`config.mk`:
```
export PLATFORM = ihp-sg13g2
export DESIGN_NAME = key_iv_loader
export DESIGN_NICKNAME = d
export VERILOG_FILES = /design/src/rtl/key_iv_loader.sv
export SDC_FILE = /design/constraint.sdc
export NUM_CORES = 1
export LEC_CHECK = 0
export BUFFER_PORTS_ARGS = -buffer_cell sg13g2_buf_4
export CAP_MARGIN = 30
export CORE_ASPECT_RATIO = 0.6
export CORE_MARGIN = 22
export CORE_UTILIZATION = 35
export DETAILED_ROUTE_END_ITERATION = 12
export GPL_ROUTABILITY_DRIVEN = 0
export HOLD_SLACK_MARGIN = 0.1
export PLACE_DENSITY_LB_ADDON = 0.1
export SYNTH_ARGS = -nofsm -noshare
export SYNTH_HDL_FRONTEND = slang
export SYNTH_SLANG_ARGS = --single-unit
```
`constraint.sdc`:
```
create_clock -name clk -period 2.12 [get_ports clk]
set_input_delay 0.106 -clock clk [delete_from_list [all_inputs] [get_ports clk]]
set_output_delay 0.106 -clock clk [all_outputs]
set_load 0.01 [all_outputs]
```
`src/rtl/key_iv_loader.sv`:
```
// Key/IV frame loader: assembles a 28-byte frame into a shadow
// register and commits IV and key to the cipher in one cycle.
module key_iv_loader #(
  parameter int TIMEOUT = 255
) (
  input  logic         clk,
  input  logic         reset,
  input  logic         start,
  input  logic [7:0]   din,
  input  logic         din_valid,
  output logic         din_ready,
  output logic [188:0] key_o,
  output logic [31:0]  iv_o,
  output logic         kiv_valid,
  input  logic         kiv_ack,
  output logic         err
);

  localparam logic [1:0] IDLE   = 2'd0;
  localparam logic [1:0] LOAD   = 2'd1;
  localparam logic [1:0] COMMIT = 2'd2;
  localparam logic [1:0] ERR    = 2'd3;

  localparam logic [15:0] TMO_LAST = 16'(TIMEOUT - 1);

  logic [1:0]   state;
  logic [4:0]   cnt;
  logic [15:0]  idle;
  logic [223:0] shadow;
  logic         accept;
  logic         pad_bad;
  logic         last;
  logic         tmo;

  assign din_ready = (state == LOAD);
  assign accept    = din_ready & din_valid;
  assign pad_bad   = (cnt == 5'd4) && (din[7:5] != 3'b000);
  assign last      = (cnt == 5'd27);
  assign tmo       = (idle == TMO_LAST);

  always_ff @(posedge clk or negedge reset) begin
    if (!reset) begin
      state     <= IDLE;
      cnt       <= '0;
      idle      <= '0;
      shadow    <= '0;
      key_o     <= '0;
      iv_o      <= '0;
      kiv_valid <= 1'b0;
      err       <= 1'b0;
    end else begin
      unique case (state)
        IDLE: begin
          if (start) begin
            state  <= LOAD;
            cnt    <= '0;
            idle   <= '0;
            err    <= 1'b0;
            shadow <= '0;
          end
        end
        LOAD: begin
          if (accept) begin
            shadow <= {shadow[215:0], din};
            idle   <= '0;
            if (pad_bad) begin
              state <= ERR;
              err   <= 1'b1;
            end else if (last) begin
              state <= COMMIT;
            end else begin
              cnt <= cnt + 5'd1;
            end
          end else if (tmo) begin
            state <= ERR;
            err   <= 1'b1;
          end else begin
            idle <= idle + 16'd1;
          end
        end
        COMMIT: begin
          iv_o  <= shadow[223:192];
          key_o <= shadow[188:0];
          state <= IDLE;
        end
        ERR: begin
          state <= IDLE;
        end
        default: state <= IDLE;
      endcase

      // a fresh commit outranks a coincident acknowledge
      if (state == COMMIT) begin
        kiv_valid <= 1'b1;
      end else if (kiv_ack) begin
        kiv_valid <= 1'b0;
      end
    end
  end

endmodule

```
### After elaboration in Yosys (flattened, before gate mapping)

Index checks and enable logic that the tools add are counted.

* flip-flop bits (word level): 470
* output and inout port bits: 224
* logic and storage cells: 61

* $add $sub $neg: 2
* eq/ne operators: 14
* mux-type cells: 25
* bitwise operators: 1
* reductions and logical operators: 11

Operators with widths (count)
* $mux 224: 2
* $pmux 224 s2: 1
* $mux 16: 3
* $pmux 16 s2: 1
* $mux 5: 4
* $add 16x1->16 const B: 1
* $eq 16x8->1 const B: 1
* $mux 2: 5
* $pmux 5 s2: 1
* $reduce_and 3->1: 3
* $mux 1: 6
* $ne 2x2->1 const B: 3
* $pmux 2 s3: 1
* $add 5x1->5 const B: 1
* $eq 5x3->1 const B: 1
* $eq 5x5->1 const B: 1
* $reduce_and 5->1: 1
* $eq 2x2->1 const B: 2
* $ne 4x2->1 const B: 1
* $reduce_and 4->1: 1
* $reduce_bool 2->1: 2
* $ne 3x1->1 const B: 1
* $ne 3x2->1 const B: 1
* $ne 3x3->1 const B: 1
* other kinds (8): 8

### Longest topological paths before layout

Gate-level depths: netlist of the first run.

* depth in word-level cells: 5
* depth in mapped cells: 8
* mapped depth without buffers: 6

### Worst setup path after synthesis of the first run

Ideal clock, no wire load.

* path kind: reg2reg
* from: register idle[2]
* to: register idle[11]
* library setup time: 0.120 ns
* arrival time: 0.959 ns
* setup slack: 1.041 ns
* stages on the path, launching flop included: 8
* buffers on the path: 2
* path through: dfrbpq_1 > buf_8 > and4_1 > buf_8 > nand4_1 > nor3_2 > xnor2_1 > nor2_1

* longest elaborated chain between the ends: 4
* elaborated cells on any way between the ends: 7
* classes of those cells: add/sub: 1; eq/ne: 2; mux: 3; reduce/logical: 1

RTL lines
* start: declaration: line 28 `logic [15:0] idle;`
* start signal: assignment: line 78 `idle <= idle + 16'd1;`
* $add 16x1->16: line 78
* $mux 16: line 74 `end else if (tmo) begin`
* $mux 16: line 63 `if (accept) begin`
* $pmux 16 s2: line 52 `unique case (state)`

Parallel ways exist; a longest one is shown, timed or not. The select of a mux whose other input is x is not followed.
A chain may end at the register's enable or synchronous reset.

### Final worst setup path of the first run

* from: register state[1]
* to: output port din_ready

* longest elaborated chain between the ends: 1

RTL lines
* start: declaration: line 26 `logic [1:0] state;`
* start signal: assignment: line 43 `state <= IDLE;`
* start signal: assignment: line 55 `state <= LOAD;`
* start signal: assignment: line 67 `state <= ERR;`
* $eq 2x1->1: line 35 `assign din_ready = (state == LOAD);`
* end: declaration: line 11 `output logic din_ready,`

Every way passes these cells.

==> results.yml, run 1 <==
routing:
  drtAntennaViolNets: 0
  dr_total_vias: 13960
  viasPerCell: 5.951
  post_drt_wl_per_cell_um: 31.07
  wirelength_mm: 72.90
  drc: 0
  metal2_length_mm: 37.75
  drt-initial-drc-count: 452
  route.metal3.wl_mm: 35.04
  drtPass1Iterations: 4
  wl_metal4_um: 95
worst_setup_path:
  crit_fanout: 8
  critPathRequiredTime_ns: 2.01
  cpLargestDelayFamily: "buffers and inverters"
  crit_top_cell: "buf_1"
  crit_path_start_kind: "flip-flop"
  worst-setup-path-type: "flip-flop to primary output"
  cp_cell_sequence: "nand2b_2 > inv_2 > buf_8 > buf_1 > buf_1 > buf_4"
  critPathArrivalTime_ns: 1.42
  crit_buf_inv: 5
  r2r_slack_ns: 0.63
  worst_path_max_delay_cell: "dfrbpq_1"
  slowest_delay_ns: 0.22
  cp-end-kind: "primary output"
die:
  initial_core_util_pct: 35.26
  tapCellCount: 0
  coreArea_um2: 98010
  rows: 64
  die_area_um2: 129200
  die_h_um: 287.4
  dieWidth_um: 449.7
  num_io_pins: 237
layout:
  antenna_cells: 0
  syn_to_final_growth_pct: 24.57
  fin_nets: 2355
  fin_util_pct: 43.92
  final_layout_size_suffix_gt1_share_pct: 15.94
  final_common_cell: "dfrbpq_1"
  nFillCells: 5748
  layout.cell_area.non_filler_um2: 43050
  layout_common_cells: "dfrbpq_1 (470), o21ai_1 (453), buf_1 (258), buf_4 (240), nand3_1 (232)"
timing:
  worstMarginPinSlew_ns: 0.2735
  fin_skew_ns: 0.02146
  drv_fanout: 1
  rsz0062_at_grt: "no"
  slew_headroom_pct: 89.09
  period_minus_slack_ns: 1.529
  period_share_pct: 72.11
  max_freq_mhz: 654.1
  hold_viol: 0
  setup_viol: 0
  slew_viol_final: 0
  setup_tns_ns: 0
global_routing:
  antenna_found_initial: 0
  grt_max_degree: 17
  gr-total-overflow: 0
  grt_pass1_wl_mm: 111.6
  grt_pass1_vias: 15520
  track_usage_pct: 7.328
clock_tree:
  post-cts-setup-buffers: 0
  cts_resized: 0
  cts_max_level: 4
  cts_buffers: 76
  cts_tree: "done"
  cts.clk_slew.worst_paths_ns: 0.02
  cts_root_buffer: "buf_16"
  clock_sinks: 470
  clk_path_buf_depth: 3
  worst_skew_pair.late_latency_ns: 0.33
outcome:
  violations: "max-fanout violations"
  status: "finished, violations left"
placed_design:
  port_buffers: 236
  placed_area_um2: 39170
  dp_hpwl_mm: 57.27
power:
  power_density_nw_per_um2: 677.7
  ir_drop_mv: 9.234
  p_leak_nw: 3740
yosys:
  synth_fp_nets: 1861
  avgSynthCellArea_um2: 18.70
  synth_warnings: 1
  ys_ff_latch: 470
  ys_types: 32
  synth_flop_cell: "dfrbpq_1"
  netlist_area_um2: 34560
  synth_cells: 1848
  ys_seq_area_share_pct: 66.63
run:
  cap_violations: 0
min_path:
  holdCritPathClass: "flip-flop to flip-flop"
[power by group]
group	internal, W	switching [W]	total, W
Combinational	0.00246	0.00308	0.00554
Clock	0.00555	0.00272	0.00827
Sequential	0.0146	0.000759	0.0154
[per-layer routing]
| metal | track usage, % | share of wire [%] | up-vias |
|---|---|---|---|
| Metal4 | 0 | 0.13 | 2 |
| Metal2 | 16.71 | 52 | 6433 |
| Metal5 | 0 | 0.0096 | - |
| Metal3 | 12.96 | 48 | 36 |
| Metal1 | - | - | 7489 |
[kinds of logic after synthesis]
family / count (synthesis) / synth area share, %
AO/OA/AOI/OAI: 470 / 12.45
XOR/XNOR: 13 / 0.5460
buffers and inverters: 369 / 7.597
flip-flops: 470 / 66.63
multiplexers: 2 / 0.1050
AND/OR/NAND/NOR: 524 / 12.67
[area by class of cell]
type	count	area [um^2]	area share, %
clock inverters	1	7.258	0.01686
repair buffers	554	6176	14.35
clock buffers	81	3674	8.535
inverters	231	1259	2.925
flip-flops and latches	470	23020	53.49
multi-input cells	1009	8907	20.69
[synthesized netlist by cell type (all sizes together) (2+ instances only)]
cell type / n / area (um^2)
dfrbpq: 470 / 23020
o21ai: 453 / 4110
nand3: 232 / 2105
inv: 231 / 1259
nand2: 231 / 1677
buf: 138 / 1366
nor2: 23 / 170.6
a21o: 9 / 114.3
a21oi: 8 / 78.02
nand2b: 7 / 68.95
nor3: 7 / 78.02
xor2: 7 / 101.6
nand4: 6 / 65.32
xnor2: 6 / 87.09
nor4: 5 / 65.32
and4: 4 / 59.88
or2: 4 / 36.29
and2: 2 / 18.14
mux2: 2 / 36.29
[stage by stage]
stage	hold WS, ns	instances	worst slack (ns)	power (W)
4_1_cts	0.1022	2345	0.4839	0.02952
6_report	0.2671	2346	0.5912	0.02918
3_5_place_dp	0.2744	2252	0.5997	0.02116
5_1_grt	0.2059	2346	0.3633	0.03049
2_1_floorplan	0.1870	1848	1.041	0.01785
3_3_place_gp	0.2655	2252	0.6501	0.02111
[sequential cells by signal, summed over array words and instances (netlist names)]
register and count:
kiv_valid 1, iv_o 32, cnt 5, idle 16, err 1, shadow 224
state 2, key_o 189
[worst reg2reg max path: stages, from the launching register on]
cell      delay [ns]
dfrbpq_1        0.22
nand2b_1        0.15
a21oi_1         0.25
buf_8           0.18
buf_2           0.14
buf_8           0.10
buf_1           0.16
nand3_1         0.12
o21ai_1         0.05
[worst paths after layout]
path | from | to | cells after the start
worst max register to register | state[0]$_DFFE_PN0P_ | shadow[211]$_DFFE_PN0P_ | 8
worst min register to register | shadow[114]$_DFFE_PN0P_ | shadow[122]$_DFFE_PN0P_ | 2
worst min-delay path | shadow[114]$_DFFE_PN0P_ | shadow[122]$_DFFE_PN0P_ | 2
max in group asynchronous | reset | shadow[144]$_DFFE_PN0P_ | 5
worst max-delay path | state[1]$_DFFE_PN0P_ | din_ready | 6
min in group asynchronous | reset | shadow[220]$_DFFE_PN0P_ | 3
[timing repair]
| item | in CTS | in global routing |
|---|---|---|
| hold buffers | 11 | 1 |
| endpoints found under the setup margin | 0 | 0 |
| hold endpoints to repair | 13 | 1 |
Power figures use the tool's default switching activity.
==> run 2, diff against run 1 <==
Clock period 2.12 ns to 1.4 ns, I/O delays scaled along.
==> run 2 against run 1 <==
The flow still finishes with violations (max-fanout violations). Via count grew 0.75%. Sequential power grew 51%. Count of clock-buffer cells in the layout is the same. Register-to-register slack lost 0.53 ns. Final cell count grew 1.7%. Sequential share of layout area shrank 1.1 points. Sequential cell count is the same. Critical path depth grew 7. Power grew 54%. Wire length grew 0.55%. Critical path type is now input pin to flip-flop. Critical endpoint is now shadow[204]$_DFFE_PN0P_.
==> results.yml, run 2 (synthesis results as in run 1) <==
global_routing:
  track_usage_pct: 7.291
  antenna_found_initial: 0
  grt_pass1_wl_mm: 110.5
  gr-total-overflow: 0
  grt_pass1_vias: 15610
  grt_max_degree: 17
placed_design:
  place_inst: 2288
  port_buffers: 236
  dp_hpwl_mm: 57.35
routing:
  metal2_length_mm: 37.52
  dr_total_vias: 14070
  drtAntennaViolNets: 0
  drc: 0
  drt-initial-drc-count: 490
  wl_metal4_um: 202
  post_drt_wl_per_cell_um: 30.71
  drtPass1Iterations: 6
  route.metal3.wl_mm: 35.58
  wirelength_mm: 73.30
  viasPerCell: 5.892
clock_tree:
  cts_max_level: 4
  clock_sinks: 470
  cts.clk_slew.worst_paths_ns: 0.02
  worst_skew_pair.late_latency_ns: 0.32
  cts_root_buffer: "buf_16"
  cts_tree: "done"
  clk_path_buf_depth: 3
  cts_buffers: 76
layout:
  nFillCells: 5704
  instances_no_fill: 2387
  layout_common_cells: "dfrbpq_1 (469), o21ai_1 (453), buf_4 (251), nand3_1 (232)"
  final_layout_size_suffix_gt1_share_pct: 18.98
  antenna_cells: 0
  largest_register_ff_count: 224
  fin_nets: 2396
  reg_top3: "shadow (224), key_o (189), iv_o (32)"
  syn_to_final_growth_pct: 27.10
  top_register: "shadow"
  final_common_cell: "dfrbpq_1"
worst_setup_path:
  critPathArrivalTime_ns: 1.51
  crit_path_start_kind: "input pin"
  worst_path_max_delay_cell: "dlygate4sd3_1"
  crit_top_cell: "buf_8"
  cp-end-kind: "flip-flop"
  cp_cell_sequence: "dlygate4sd3_1 > buf_4 > nand2b_1 > a21oi_2 > buf_8 > buf_8 > buf_8 > buf_8 > buf_2 > buf_8 > buf_1 > nand3_1 > o21ai_1"
  slowest_delay_ns: 0.38
  worst-setup-path-type: "input pin to flip-flop"
  critPathRequiredTime_ns: 1.57
  crit_fanout: 8
die:
  num_io_pins: 237
  tapCellCount: 0
  dieWidth_um: 449.7
  die_area_um2: 129200
  coreArea_um2: 98010
  rows: 64
  die_h_um: 287.4
  initial_core_util_pct: 35.26
power:
  p_leak_nw: 3706
  power_density_nw_per_um2: 1022
  p_total_w: 0.04490
  ir_drop_mv: 15.30
outcome:
  status: "finished, violations left"
  violations: "max-fanout violations"
timing:
  worstMarginPinSlew_ns: 0.2937
  slew_headroom_pct: 88.29
  period_minus_slack_ns: 1.332
  setup_viol: 0
  slew_viol_final: 0
  drv_fanout: 1
  hold_viol: 0
  max_freq_mhz: 750.8
  fin_skew_ns: 0.02415
  period_share_pct: 95.14
  worst_hold_slack_ns: 0.2651
run:
  cap_violations: 0
min_path:
  holdCritPathClass: "flip-flop to flip-flop"
[run 2: cell types whose count changed in the layout (fill, tap and decap cells not counted), sizes merged]
cell / delta
buf: +41
[run 2: timing repair]
item                                    CTS  global route
pin swaps                                 0             1
hold endpoints to repair                 13             2
setup buffers                             2             3
resized for setup                         6             4
hold buffers                             11             1
endpoints found under the setup margin   15             4
[run 2: metrics by stage]
step / setup TNS (ns) / cell area [um^2] / util, % / worst slack, ns
2_1_floorplan: 0 / 34560 / - / 0.3208
3_3_place_gp: 0 / 39930 / 40.74 / 0.06317
3_5_place_dp: -1.256 / 39960 / 40.77 / -0.2578
4_1_cts: -0.004544 / 43850 / 44.75 / -0.004544
5_1_grt: -0.009351 / 43920 / 44.81 / -0.009351
6_report: 0 / 43920 / 44.81 / 0.06800
[run 2: metal layers]
metal	vias to the layer above	global-route usage, %	part of all wire [%]
Metal4	0	0	0.28
Metal5	-	0	0
Metal2	6435	16.33	51
Metal3	55	13.12	49
Metal1	7575	-	-
[run 2: final cells by class]
class | count | area, um^2 | area share, %
Clock buffer | 81 | 3674 | 8.365
Timing Repair Buffer | 595 | 7034 | 16.02
Multi-Input combinational cell | 1009 | 8916 | 20.30
Clock inverter | 1 | 7.258 | 0.01652
Inverter | 231 | 1263 | 2.875
Sequential cell | 470 | 23030 | 52.43
[run 2: path summary, 6_finish.rpt]
path | start | to | slack [ns] | depth (start not counted)
min in group asynchronous | reset | shadow[174]$_DFFE_PN0P_ | 0.51 | 3
max reg2reg | state[0]$_DFFE_PN0P_ | shadow[204]$_DFFE_PN0P_ | 0.10 | 11
min | shadow[204]$_DFFE_PN0P_ | shadow[212]$_DFFE_PN0P_ | 0.27 | 2
max in group asynchronous | reset | key_o[72]$_DFFE_PN0P_ | 0.44 | 5
min reg2reg | shadow[204]$_DFFE_PN0P_ | shadow[212]$_DFFE_PN0P_ | 0.27 | 2
max | start | shadow[204]$_DFFE_PN0P_ | 0.07 | 13
[run 2: power breakdown]
part	internal (W)	switching [W]	total, W
clock network	0.00840	0.00417	0.0126
registers	0.0221	0.00116	0.0233
logic	0.00427	0.00476	0.00903
total	0.0348	0.0101	0.0449
[run 2: worst max-delay path: cells and delay by family]
family / cells / cell delay (ns)
AO/OA/AOI/OAI: 2 / 0.16
buffers and inverters: 9 / 1.10
AND/OR/NAND/NOR: 2 / 0.16
==> run 3, diff against run 2 <==
Settings changed: ABC_AREA from default to 1.
==> run 3 against run 2 <==
The run still ends with max-fanout violations unresolved. Register-to-register slack better by 0.04 ns. Sequential share of layout area is 0.81 points higher. Via count hardly changed. Critical path type is now flip-flop to flip-flop. Sequential cell count stayed put. Largest cell class unchanged. Critical endpoint is now shadow[75]$_DFFE_PN0P_. Worst setup slack better by 0.068 ns. Clock power hardly changed. Sequential power is 16% lower. Clock skew is 0.017 ns lower.
==> results.yml, run 3 <==
outcome:
  status: "finished, violations left"
  violations: "max-fanout violations"
power:
  power.share.switching_pct: 21.77
  p_comb_share_pct: 15.3
  p_int_w: 0.02964
  p_leak_nw: 3723
  ir_drop_mv: 16.04
  p_seq_share_pct: 51.5
  p_sw_w: 0.008250
  pwr-share-clk_pct: 33.1
  power_density_nw_per_um2: 876.2
routing:
  drtPass1Iterations: 6
  viasPerCell: 5.890
  drc: 0
  drtAntennaViolNets: 0
  post_drt_wl_per_cell_um: 30.58
  dr_total_vias: 14070
  drt-initial-drc-count: 345
  wirelength_mm: 73.03
timing:
  period_share_pct: 90.29
  fin_skew_ns: 0.007243
  period_minus_slack_ns: 1.264
  slew_viol_final: 0
  worstMarginPinSlew_ns: 0.2397
  slew_headroom_pct: 90.44
  rsz0062_at_grt: "no"
  hold_viol: 0
  drv_fanout: 1
  setup_tns_ns: 0
  setup_viol: 0
  worst_hold_slack_ns: 0.2214
  max_freq_mhz: 791.1
  finalWorstSetupSlack_ns: 0.1360
yosys:
  synthTopCellsByCount: "dfrbpq_1 (470), o21ai_1 (461), nand2_1 (255)"
  post-synth-top-area-fraction_pct: 66.78
  synth_top_area_cell: "dfrbpq_1"
  synth_flop_cell: "dfrbpq_1"
  synth_warnings: 1
  netlist_area_um2: 34480
  synth_fp_nets: 1874
  ys_seq_area_share_pct: 66.78
  ys_ff_latch: 470
  yosys-top-cells-area: "dfrbpq_1 (67%), o21ai_1 (12%), nand3_1 (6.2%)"
  synth_cells: 1861
  post-synth-top-count-cell: "dfrbpq_1"
  ys_types: 23
  avgSynthCellArea_um2: 18.53
die:
  tapCellCount: 0
  dieWidth_um: 449.2
  rows: 64
  die_area_um2: 129000
  die_h_um: 287.1
  coreArea_um2: 98010
  num_io_pins: 237
  initial_core_util_pct: 35.18
placed_design:
  port_buffers: 236
  place_ws_ns: 0.1077
  dp_hpwl_mm: 57.82
  place_inst: 2295
clock_tree:
  clock_sinks: 470
  worst_skew_pair.late_latency_ns: 0.32
  cts_tree: "done"
  cts.clk_slew.worst_paths_ns: 0.03
  clk_path_buf_depth: 3
  cts_root_buffer: "buf_16"
  cts_buffers: 76
  cts_max_level: 4
worst_setup_path:
  crit_path_start: "state[0]$_DFFE_PN0P_"
  critPathArrivalTime_ns: 1.45
  worst-setup-path-type: "flip-flop to flip-flop"
  critPathRequiredTime_ns: 1.59
  crit-reg2reg-capture: "shadow[75]$_DFFE_PN0P_"
  crit_path_start_kind: "flip-flop"
  cp-end-kind: "flip-flop"
  reg2reg_from: "state[0]$_DFFE_PN0P_"
  reg2regPathDepth: 8
  crit_fanout: 8
  r2r_slack_ns: 0.14
layout:
  layout_common_cells: "dfrbpq_1 (470), o21ai_1 (461), nand2_1 (254), buf_1 (254), inv_1 (246)"
  reg_top3: "shadow (224), key_o (189), iv_o (32)"
  final_common_cell: "dfrbpq_1"
  syn_to_final_growth_pct: 25.42
  antenna_cells: 0
  instances_no_fill: 2388
  fin_nets: 2397
  nFillCells: 5734
  top_register: "shadow"
  largest_register_ff_count: 224
  final_layout_size_suffix_gt1_share_pct: 16.79
  fin_util_pct: 44.13
min_path:
  worstHoldStart: "start"
  holdCritPathClass: "input pin to flip-flop"
  worstHoldPathCells: 6
  holdPathEnd: "state[0]$_DFFE_PN0P_"
global_routing:
  gr-total-overflow: 0
  track_usage_pct: 7.290
  grt_max_degree: 17
  grt_pass1_wl_mm: 110.6
  grt_pass1_vias: 15410
  antenna_found_initial: 0
run:
  cap_violations: 0
[run 3: cell types whose count changed in the layout (fill, tap and decap cells not counted), sizes merged, moves of 6 or more]
cell,delta
buf,-21
a21o,-6
xor2,-7
a21oi,+7
inv,+19
nand2,+26
o21ai,+8
[run 3: worst max-delay path by stage]
stage	slack [ns]	end
after floorplan	0.33	shadow[100]$_DFFE_PN0P_
after global placement	0.10	shadow[205]$_DFFE_PN0P_
after detailed placement	0.11	shadow[75]$_DFFE_PN0P_
after CTS	0.09	din_ready
after global routing	0.004	shadow[74]$_DFFE_PN0P_
final	0.14	shadow[75]$_DFFE_PN0P_
[run 3: layer usage]
layer	vias up	GRT usage, %	wire (um)	part of all wire (%)
Metal2	6434	16.27	37050	51
Metal5	-	0	0	0
Metal4	0	0	340	0.47
Metal1	7575	-	-	-
Metal3	57	13.16	35640	49
[run 3: area by class of cell]
cell class	count	area (um^2)	area share, %
Clock buffer	81	3674	8.496
Multi-Input combinational cell	1013	8754	20.24
Inverter	250	1375	3.180
Clock inverter	1	7.258	0.01678
Sequential cell	470	23020	53.24
Timing Repair Buffer	573	6410	14.82
[run 3: worst max-delay path: stages, from the launching register on]
cell and delay, ns:
dfrbpq_1 0.19, inv_2 0.05, nor2_2 0.08, buf_2 0.15, buf_8 0.12, buf_1 0.16
buf_1 0.20, nand3_1 0.13, o21ai_1 0.06
[run 3: repair_timing]
item | 4_1_cts | 5_1_grt
setup buffers | 0 | 0
hold buffers | 11 | 0
gates resized for setup | 0 | 3
setup endpoints to repair | 0 | 3
hold endpoints to repair | 17 | 0
[run 3: power groups by stage]
| stage | Combinational (W) | Clock, W | Sequential [W] |
|---|---|---|---|
| 3_5_place_dp | 0.00581 | 0 | 0.0197 |
| 2_1_floorplan | 0.00350 | 0 | 0.0196 |
| 3_3_place_gp | 0.00579 | 0 | 0.0197 |
| 5_1_grt | 0.00647 | 0.0132 | 0.0196 |
| 4_1_cts | 0.00586 | 0.0127 | 0.0195 |
| 6_report | 0.00581 | 0.0125 | 0.0195 |
[run 3: cell families after synthesis]
logic type	Yosys count	synth area share, %
AO/OA/AOI/OAI	479	12.63
AND/OR/NAND/NOR	532	12.65
flip-flops	470	66.78
buffers and inverters	378	7.856
XOR/XNOR	2	0.08419
[run 3: through the flow]
step           cell area, um^2  total power (W)
6_report                 43250          0.03789
5_1_grt                  43250          0.03927
4_1_cts                  43240          0.03812
3_5_place_dp             39380          0.02550
3_3_place_gp             39380          0.02548
2_1_floorplan            34480          0.02313
